File: src/rtl/div_pkg.sv
// Shared constants and state encoding for the signed sequential divider.
package div_pkg;

   localparam int DIV_WIDTH  = 32;
   localparam int ITER_CNT_W = 6;

   typedef enum logic [1:0] {
      IDLE = 2'd0,
      RUN  = 2'd1,
      FIX  = 2'd2,
      DONE = 2'd3
   } div_state_e;

endpackage

File: src/rtl/adder_32_bit.sv
// Ripple-style binary adder with carry-in; the divider widens it by one bit
// so the partial remainder keeps its sign.
module adder_32_bit #(
   parameter int W = 32
) (
   input  logic [W-1:0] i_a,
   input  logic [W-1:0] i_b,
   input  logic         i_cin,
   output logic [W-1:0] o_sum
);

   assign o_sum = i_a + i_b + {{(W-1){1'b0}}, i_cin};

endmodule

File: src/rtl/div_32_bit.sv
// Signed non-restoring divider: one quotient bit per clock on operand
// magnitudes, followed by a restore/sign fix-up cycle.
module div_32_bit
   import div_pkg::*;
#(
   parameter int WIDTH = DIV_WIDTH
) (
   input  logic             clk,
   input  logic             clear_n,
   input  logic             start,
   input  logic [WIDTH-1:0] dividend,
   input  logic [WIDTH-1:0] divisor,
   output logic [WIDTH-1:0] quotient,
   output logic [WIDTH-1:0] remainder,
   output logic             busy,
   output logic             done,
   output logic             div_by_zero
);

   div_state_e              r_state;
   div_state_e              w_next;
   logic [ITER_CNT_W-1:0]   r_cnt;
   logic [WIDTH:0]          r_a;
   logic [WIDTH-1:0]        r_q;
   logic [WIDTH-1:0]        r_m;
   logic                    r_q_neg;
   logic                    r_r_neg;
   logic [WIDTH-1:0]        r_quotient;
   logic [WIDTH-1:0]        r_remainder;
   logic                    r_dbz;
   logic                    r_busy;
   logic                    r_done;

   logic                    w_div_zero;
   logic                    w_last_iter;
   logic                    w_sub;
   logic [WIDTH:0]          w_add_a;
   logic [WIDTH:0]          w_add_b;
   logic [WIDTH:0]          w_sum;
   logic [WIDTH-1:0]        w_rem_mag;
   logic [WIDTH-1:0]        w_quot_fix;
   logic [WIDTH-1:0]        w_rem_fix;

   function automatic logic [WIDTH-1:0] magnitude(input logic [WIDTH-1:0] v);
      magnitude = v[WIDTH-1] ? ({WIDTH{1'b0}} - v) : v;
   endfunction

   function automatic logic [WIDTH-1:0] apply_sign(input logic [WIDTH-1:0] v,
                                                   input logic neg);
      apply_sign = neg ? ({WIDTH{1'b0}} - v) : v;
   endfunction

   assign w_div_zero  = (divisor == {WIDTH{1'b0}});
   assign w_last_iter = (r_cnt == ITER_CNT_W'(WIDTH - 1));

   // Adder operand selection: shifted iteration in RUN, restore add in FIX
   always_comb begin
      w_add_a = {r_a[WIDTH-1:0], r_q[WIDTH-1]};
      w_sub   = ~r_a[WIDTH];
      if (r_state == FIX) begin
         w_add_a = r_a;
         w_sub   = 1'b0;
      end else begin
         w_add_a = {r_a[WIDTH-1:0], r_q[WIDTH-1]};
      end
      w_add_b = w_sub ? ~{1'b0, r_m} : {1'b0, r_m};
   end

   adder_32_bit #(
      .W (WIDTH + 1)
   ) u_adder (
      .i_a   (w_add_a),
      .i_b   (w_add_b),
      .i_cin (w_sub),
      .o_sum (w_sum)
   );

   // Restore a negative final remainder, then give both results their signs
   always_comb begin
      w_rem_mag  = r_a[WIDTH-1:0];
      if (r_a[WIDTH]) begin
         w_rem_mag = w_sum[WIDTH-1:0];
      end else begin
         w_rem_mag = r_a[WIDTH-1:0];
      end
      w_quot_fix = apply_sign(r_q, r_q_neg);
      w_rem_fix  = apply_sign(w_rem_mag, r_r_neg);
   end

   // Next-state logic
   always_comb begin
      w_next = r_state;
      case (r_state)
         IDLE: begin
            if (start) begin
               w_next = w_div_zero ? DONE : RUN;
            end else begin
               w_next = IDLE;
            end
         end
         RUN: begin
            if (w_last_iter) begin
               w_next = FIX;
            end else begin
               w_next = RUN;
            end
         end
         FIX:     w_next = DONE;
         DONE:    w_next = IDLE;
         default: w_next = IDLE;
      endcase
   end

   // State register with status flags tracking the next state
   always_ff @(posedge clk or negedge clear_n) begin
      if (!clear_n) begin
         r_state <= IDLE;
         r_busy  <= 1'b0;
         r_done  <= 1'b0;
      end else begin
         r_state <= w_next;
         r_busy  <= (w_next != IDLE);
         r_done  <= (w_next == DONE);
      end
   end

   // Datapath: operand capture, iterations and result registers
   always_ff @(posedge clk or negedge clear_n) begin
      if (!clear_n) begin
         r_cnt       <= {ITER_CNT_W{1'b0}};
         r_a         <= {(WIDTH+1){1'b0}};
         r_q         <= {WIDTH{1'b0}};
         r_m         <= {WIDTH{1'b0}};
         r_q_neg     <= 1'b0;
         r_r_neg     <= 1'b0;
         r_quotient  <= {WIDTH{1'b0}};
         r_remainder <= {WIDTH{1'b0}};
         r_dbz       <= 1'b0;
      end else begin
         case (r_state)
            IDLE: begin
               if (start && w_div_zero) begin
                  r_quotient  <= {WIDTH{1'b1}};
                  r_remainder <= dividend;
                  r_dbz       <= 1'b1;
               end else if (start) begin
                  r_cnt   <= {ITER_CNT_W{1'b0}};
                  r_a     <= {(WIDTH+1){1'b0}};
                  r_q     <= magnitude(dividend);
                  r_m     <= magnitude(divisor);
                  r_q_neg <= dividend[WIDTH-1] ^ divisor[WIDTH-1];
                  r_r_neg <= dividend[WIDTH-1];
               end else begin
                  r_cnt <= r_cnt;
               end
            end
            RUN: begin
               r_a   <= w_sum;
               r_q   <= {r_q[WIDTH-2:0], ~w_sum[WIDTH]};
               r_cnt <= r_cnt + {{(ITER_CNT_W-1){1'b0}}, 1'b1};
            end
            FIX: begin
               r_quotient  <= w_quot_fix;
               r_remainder <= w_rem_fix;
               r_dbz       <= 1'b0;
            end
            DONE: begin
               r_cnt <= r_cnt;
            end
            default: begin
               r_cnt <= {ITER_CNT_W{1'b0}};
            end
         endcase
      end
   end

   assign quotient    = r_quotient;
   assign remainder   = r_remainder;
   assign busy        = r_busy;
   assign done        = r_done;
   assign div_by_zero = r_dbz;

endmodule

File: config.mk
export PLATFORM = asap7
export DESIGN_NAME = div_32_bit
export DESIGN_NICKNAME = d
export VERILOG_FILES = /design/src/rtl/div_pkg.sv /design/src/rtl/adder_32_bit.sv /design/src/rtl/div_32_bit.sv
export SDC_FILE = /design/constraint.sdc
export NUM_CORES = 1
export LEC_CHECK = 0
export ABC_AREA = 0
export ABC_CLOCK_PERIOD_IN_PS = 3240
export CORE_MARGIN = 3
export CORE_UTILIZATION = 61
export CORNER = WC
export DETAILED_ROUTE_END_ITERATION = 8
export DONT_BUFFER_PORTS = 1
export GPL_TIMING_DRIVEN = 0
export PLACE_DENSITY = 0.86
export SYNTH_ARGS = -nofsm -noshare
export SYNTH_HDL_FRONTEND = slang
export SYNTH_HIERARCHICAL = 1
export SYNTH_MINIMUM_KEEP_SIZE = 0
export SYNTH_SLANG_ARGS = --single-unit
File: constraint.sdc
# times in ps, capacitances in fF
create_clock -name clk -period 3240 [get_ports clk]
set_input_delay 324 -clock clk [delete_from_list [all_inputs] [get_ports clk]]
set_output_delay 324 -clock clk [all_outputs]
set_load 2 [all_outputs]
* Yosys cells after proc, flatten, opt, wreduce, memory -nomap -nowiden
Cells that the tools add are included.
** Cells by class
- Multiplexer cells :: 27
- Equality and inequality tests :: 8
- $add $sub $neg :: 7
- Bitwise gates (word level) :: 5
- Reductions and logical operators :: 9
** Operators by type and width (number)
- 2-to-1 mux 32 bit :: 9
- case mux 32 bit (2 select lines) :: 3
- 2-to-1 mux 33 bit :: 4
- subtractor 1 x 32 -> 32 bit (first input constant) :: 4
- case mux 33 bit (2 select lines) :: 1
- adder 33 x 1 -> 33 bit :: 1
- adder 33 bit :: 1
- inverter 32 -> 33 bit :: 1
- logical NOT 32 bit :: 1
- 2-to-1 mux 6 bit :: 2
- case mux 6 bit (2 select lines) :: 1
- case mux 2 bit (4 select lines) :: 1
- adder 6 x 1 -> 6 bit (second input constant) :: 1
- equality test 2 bit (second input constant) :: 3
- equality test 6 x 5 -> 1 bit (second input constant) :: 1
- 2-to-1 mux 2 bit :: 3
- != test 2 bit (second input constant) :: 3
- AND reduction 3 bit :: 2
- nonzero test 2 bit :: 3
- inverter 1 bit :: 3
- equality test 2 x 1 -> 1 bit (second input constant) :: 1
- logical NOT 2 bit :: 1
- 2-to-1 mux 1 bit :: 2
- case mux 1 bit (2 select lines) :: 1
- other kinds (3) :: 3
** Word-level totals
- Bits in registers :: 174
- Bits of input ports :: 67
- Word-level logic and storage cells :: 68

* Depth between registers and ports, before layout
- Depth after elaboration :: 9
- Gate-level depth with buffers :: 24
- Depth with buffers taken out :: 21

* Modules after synthesis
Netlist, hierarchy kept.
** By module, submodules not included
- div_32_bit :: cells an instance 1357, times used 1, area an instance 185.793 um2
- adder_32_bit :: cells an instance 337, times used 1, area an instance 38.637 um2

* Worst setup path before layout
OpenSTA, ideal clock, no wires.
- Kind :: flip-flop to flip-flop
- Start :: reg r_a[32]
- End :: reg r_remainder[26] (netlist: remainder[26])
- Clock period less this slack :: 1165.4 ps
- Cell stages (with the launch flop) :: 23
- Library setup time :: 34.1 ps
- Slack :: 2074.6 ps
- Path buffers :: 5
- Data arrival time :: 1131.3 ps
- Cells stage by stage :: DFFASRHQNx1 -> BUFx2 -> BUFx2 -> BUFx2 -> BUFx2 -> AND2x2 -> XNOR2x2 -> FAx1 -> INVx1 -> FAx1 -> INVx1 -> OA211x2 -> OAI21x1 -> AND3x1 -> XNOR2x2 -> NOR3x1 -> OR2x2 -> OA21x2 -> AND5x1 -> BUFx2 -> AO31x2 -> XOR2x2 -> OA21x2
** On the way
- Cells in the longest elaborated chain, start to end :: 9
** RTL lines
- start: declaration :: line div_32_bit.sv:23 : logic [WIDTH:0] r_a;
- start signal: assignment :: line div_32_bit.sv:131 : r_a <= {(WIDTH+1){1'b0}};
- start signal: assignment :: line div_32_bit.sv:148 : r_a <= {(WIDTH+1){1'b0}};
- start signal: assignment :: line div_32_bit.sv:158 : r_a <= w_sum;
- inverter 1 bit :: line div_32_bit.sv:59 : w_sub = ~r_a[WIDTH];
- 2-to-1 mux 1 bit :: line div_32_bit.sv:60 : if (r_state == FIX) begin
- 2-to-1 mux 33 bit :: line div_32_bit.sv:66 : w_add_b = w_sub ? ~{1'b0, r_m} : {1'b0, r_m};
- named net w_add_b[0] :: line div_32_bit.sv:38 : logic [WIDTH:0] w_add_b;
- adder 33 bit :: line adder_32_bit.sv:12 : assign o_sum = i_a + i_b + {{(W-1){1'b0}}, i_cin};
- adder 33 x 1 -> 33 bit :: line adder_32_bit.sv:12
- named net w_sum[8] :: line div_32_bit.sv:39 : logic [WIDTH:0] w_sum;
- 2-to-1 mux 32 bit :: line div_32_bit.sv:81 : if (r_a[WIDTH]) begin
- subtractor 1 x 32 -> 32 bit :: line div_32_bit.sv:50 : apply_sign = neg ? ({WIDTH{1'b0}} - v) : v;
- 2-to-1 mux 32 bit :: line div_32_bit.sv:50
- case mux 32 bit (2 select lines) :: line div_32_bit.sv:140 : case (r_state)
- end signal: assignment :: line div_32_bit.sv:137 : r_remainder <= {WIDTH{1'b0}};
- end signal: assignment :: line div_32_bit.sv:144 : r_remainder <= dividend;
- end signal: assignment :: line div_32_bit.sv:164 : r_remainder <= w_rem_fix;
- end: declaration :: line div_32_bit.sv:29 : logic [WIDTH-1:0] r_remainder;
The timed path passes the listed nets, and every way through them passes these cells.
A chain may end at the register's enable or synchronous reset.

* Worst setup path after layout
- Start :: reg r_a[32]
- End :: reg r_remainder[25] (netlist: remainder[25])
The elaborated chain is that of the path after synthesis.

==> results.tsv <==
stage	metric	value	unit
outcome	outcome	finished, violations left	
outcome	failing checks	slew limit	
clock_tree	Hold-fix buffers, CTS	0	
floorplan	die area	634.1	um^2
clock_tree	Reg clk slew, reported paths	28	ps
logic_synthesis	Synth Register Bits	174	
cells_and_area	ANT cells	0	
worst_setup_path	R2R Path Start	r_a[32]$_DFFE_PN0P_	
timing	RSZ-0062 raised after global routing	no	
logic_synthesis	Post-synth top cells	174 x DFFASRHQNx1, 136 x INVx1, 132 x XNOR2x2	
routing	antenna viol nets, final	0	
timing	headroom to the max-slew limit	-8.108	%
clock_tree	Post-CTS Setup Bufs	0	
logic_synthesis	top_reg_cell synth	DFFASRHQNx1	
logic_synthesis	synthesized area	224.4	um^2
logic_synthesis	complex-gate fraction of the synthesized area	25.41	%
logic_synthesis	synthesized-area fraction occupied by adder cells	1.644	%
clock_tree	Post-CTS Resized	0	
clock_tree	maximum clock path buffer count	2	
min_path	WHS Endpoint	quotient[28]$_DFFE_PN0P_	
worst_setup_path	crit path capture type	flip-flop	
logic_synthesis	top-count cell post-synth	DFFASRHQNx1	
floorplan	DIE HEIGHT	25.18	um
cells_and_area	fill count	1843	
placement	IO buf count	0	
logic_synthesis	Synth area leaders	DFFASRHQNx1 29%, XNOR2x2 9.4%, OA21x2 5.8%, AO21x1 5.0%, XOR2x2 4.9%	
timing	Worst Tran Pin Value	345.9	ps
logic_synthesis	register area share after synthesis	29.39	%
clock_tree	total CTS buffers	17	
routing	DR WL M4	925	um
timing	Post-Route Setup TNS	0	ps
global_routing	gr ovfl total	0	
worst_setup_path	Worst EP required	3338	ps
timing	maximum clock frequency	763.9	MHz
cells_and_area	fraction of layout cells with a size suffix above 1	40.60	%
timing	Hold Fails Final Rpt	0	
global_routing	vias in the first global route	14919	
cells_and_area	Reg area	65.96	um^2
logic_synthesis	main combinational cell family by area after synthesis	compound AO/OA/AOI/OAI gates	
worst_setup_path	critical path arrival	1407	ps
floorplan	Ports	134	
routing	DR pass1 iterations	4	
routing	DRT Wirelength	5620	um
run	Max Cap Violations	0	
logic_synthesis	post-synthesis xor/xnor area fraction	14.37	%
worst_setup_path	crit path max fanout	10	
floorplan	core area	361.3	um^2
global_routing	GRT Resource Usage Total	10.28	%
floorplan	row count	70	
routing	DRC	0	
cells_and_area	area grow syn2layout	7.848	%
cells_and_area	Multi-input gate area	141.1	um^2
cells_and_area	Nets	1955	
timing	crit path time final	1309	ps
logic_synthesis	FFs w/ async S/R, synth	100.0	%
clock_tree	Clock Latency Late Sink	132	ps
timing	setup ws final	1931	ps
clock_tree	TritonCTS Sinks	174	
timing	Setup Viol. Count Final	0	
min_path	Hold Path Origin	quotient[28]$_DFFE_PN0P_	
logic_synthesis	syn avg cell area	0.1325	um^2
worst_setup_path	RR Endpoint	remainder[25]$_DFFE_PN0P_	
clock_tree	clock root cell	BUFx4	
logic_synthesis	post-synth top area share	29.39	%
routing	initial drt markers	531	
cells_and_area	final core occ	66.99	%
min_path	hold path depth	1	
logic_synthesis	Ys Warns	33	
min_path	Min-Delay Path Class	flip-flop to flip-flop	
routing	M2 Routed Length	1654	um
floorplan	die width	25.18	um
cells_and_area	post-route cell area	242.0	um^2
worst_setup_path	worst reg2reg path depth	22	
logic_synthesis	simple-gate share of the synthesized area	21.44	%
routing	vias	16934	
logic_synthesis	post-synthesis cell count	1694	
placement	DP Wirelength	4615	um
logic_synthesis	area leader, netlist	DFFASRHQNx1	
timing	Final Cycle Share	40.40	%
routing	M3 wire len	2777	um
global_routing	largest net degree at the start of global routing	175	
floorplan	Initial Utilization	62.12	%
timing	clk_skew	9.567	ps
clock_tree	TritonCTS clock tree	built	
placement	RD Place Congestion	0.6557	
placement	Post-DP Area	236.1	um^2
global_routing	first-pass GRT wire length	8325	um
routing	Via density	8.305	
placement	post-place setup slack	1949	ps
worst_setup_path	startpoint types	flip-flop	
worst_setup_path	r2r setup slk	1931	ps
logic_synthesis	synth unique cells	48	
routing	DR WL/cell	2.756	um
clock_tree	H-tree depth	4	
worst_setup_path	Setup Crit Path Kind	flip-flop to flip-flop	
timing	max-slew violations	44	
==> routing by layer <==
metal  GRT usage, %  up-vias  part of all wire, %
M6                0        0                 0.20
M3            21.49     1427                   49
M5            3.138       10                  4.5
M1                -     6101                    -
M7                0        -                    0
M4            4.207      175                   16
M2            21.11     9221                   29
==> state kept, by name, indices dropped and copies added (netlist names) <==
signal,flops
busy,1
div_by_zero,1
done,1
quotient,32
r_a,33
r_cnt,6
r_m,32
r_q,32
r_q_neg,1
r_r_neg,1
r_state,2
remainder,32
==> worst max-delay path, stage by stage (launching register included) <==
cell	delay, ps
DFFASRHQNx1	105
BUFx2	71
BUFx2	70
BUFx2	67
BUFx2	67
AND2x2	60
XNOR2x2	68
FAx1	36
INVx1	36
FAx1	52
INVx1	34
OA211x2	58
OAI21x1	35
AND3x1	55
XNOR2x2	69
NOR3x1	27
OR2x2	42
OA21x2	42
AND5x1	88
BUFx2	71
AOI211x1	35
AO21x1	48
AOI211x1	25
==> stage by stage <==
| step | std cells | hold WS (ps) |
|---|---|---|
| after floorplan | 1867 | 80.08 |
| after global placement | 2007 | 82.82 |
| after detailed placement | 2007 | 83.49 |
| after CTS | 2039 | 83.16 |
| after global routing | 2039 | 85.54 |
| final | 2039 | 83.05 |
==> cell usage in the layout, fill, tap and decap left out, types with 13 or more instances in the layout <==
cell type    Yosys  final
AOI211x1        15     15
AND2x2         114    114
OA211x2         23     23
AO32x1          40     40
INVx2           15     15
OR4x1           17     17
AND3x1          69     69
OR3x1           73     73
AOI22x1         30     30
OA21x2         127    127
NOR3x1          13     13
OAI21x1         23     23
XNOR2x2        132    132
BUFx3           13     13
OR2x2           46     46
BUFx10           0     17
MAJx2           25     25
BUFx2          115    117
OA222x2         27     27
TIEHIx1          1    174
OR5x1           13     13
INVx1          136    136
AND4x1          15     15
DFFASRHQNx1    174    174
NOR2x1          27     27
XOR2x2          68     68
AOI21x1         23     23
AO21x1         128    128
NAND2x1        118    118
==> cell families after synthesis <==
| kind of cell | after synthesis |
|---|---|
| AO/OA/AOI/OAI | 486 |
| other | 1 |
| buffers and inverters | 285 |
| XOR/XNOR | 201 |
| adder cells (fa/ha/maj) | 27 |
| flip-flops | 174 |
| AND/OR/NAND/NOR | 520 |
==> cell type report <==
cell class	instances	share of cell area (%)
buffer	134	4.343
tie	174	3.144
multi-input combinational	1234	58.29
sequential	174	27.25
inverter	151	2.819
clock buffer	20	1.536
clock inverter	12	0.9277
tap	140	1.687
==> how the worst max path moves through the flow <==
| stage | end | cells past startpoint | startpoint |
|---|---|---|---|
| global placement | remainder[26]$_DFFE_PN0P_ | 22 | r_a[32]$_DFFE_PN0P_ |
| detailed placement | remainder[26]$_DFFE_PN0P_ | 22 | r_a[32]$_DFFE_PN0P_ |
| global route | remainder[27]$_DFFE_PN0P_ | 22 | r_a[32]$_DFFE_PN0P_ |
| CTS | remainder[26]$_DFFE_PN0P_ | 22 | r_a[32]$_DFFE_PN0P_ |
| floorplan | remainder[26]$_DFFE_PN0P_ | 22 | r_a[32]$_DFFE_PN0P_ |
| finish | remainder[25]$_DFFE_PN0P_ | 22 | r_a[32]$_DFFE_PN0P_ |
Power is left out: the tool's default activity adds up to more than one toggle a clock period on the data nets, which glitch-free logic cannot reach.
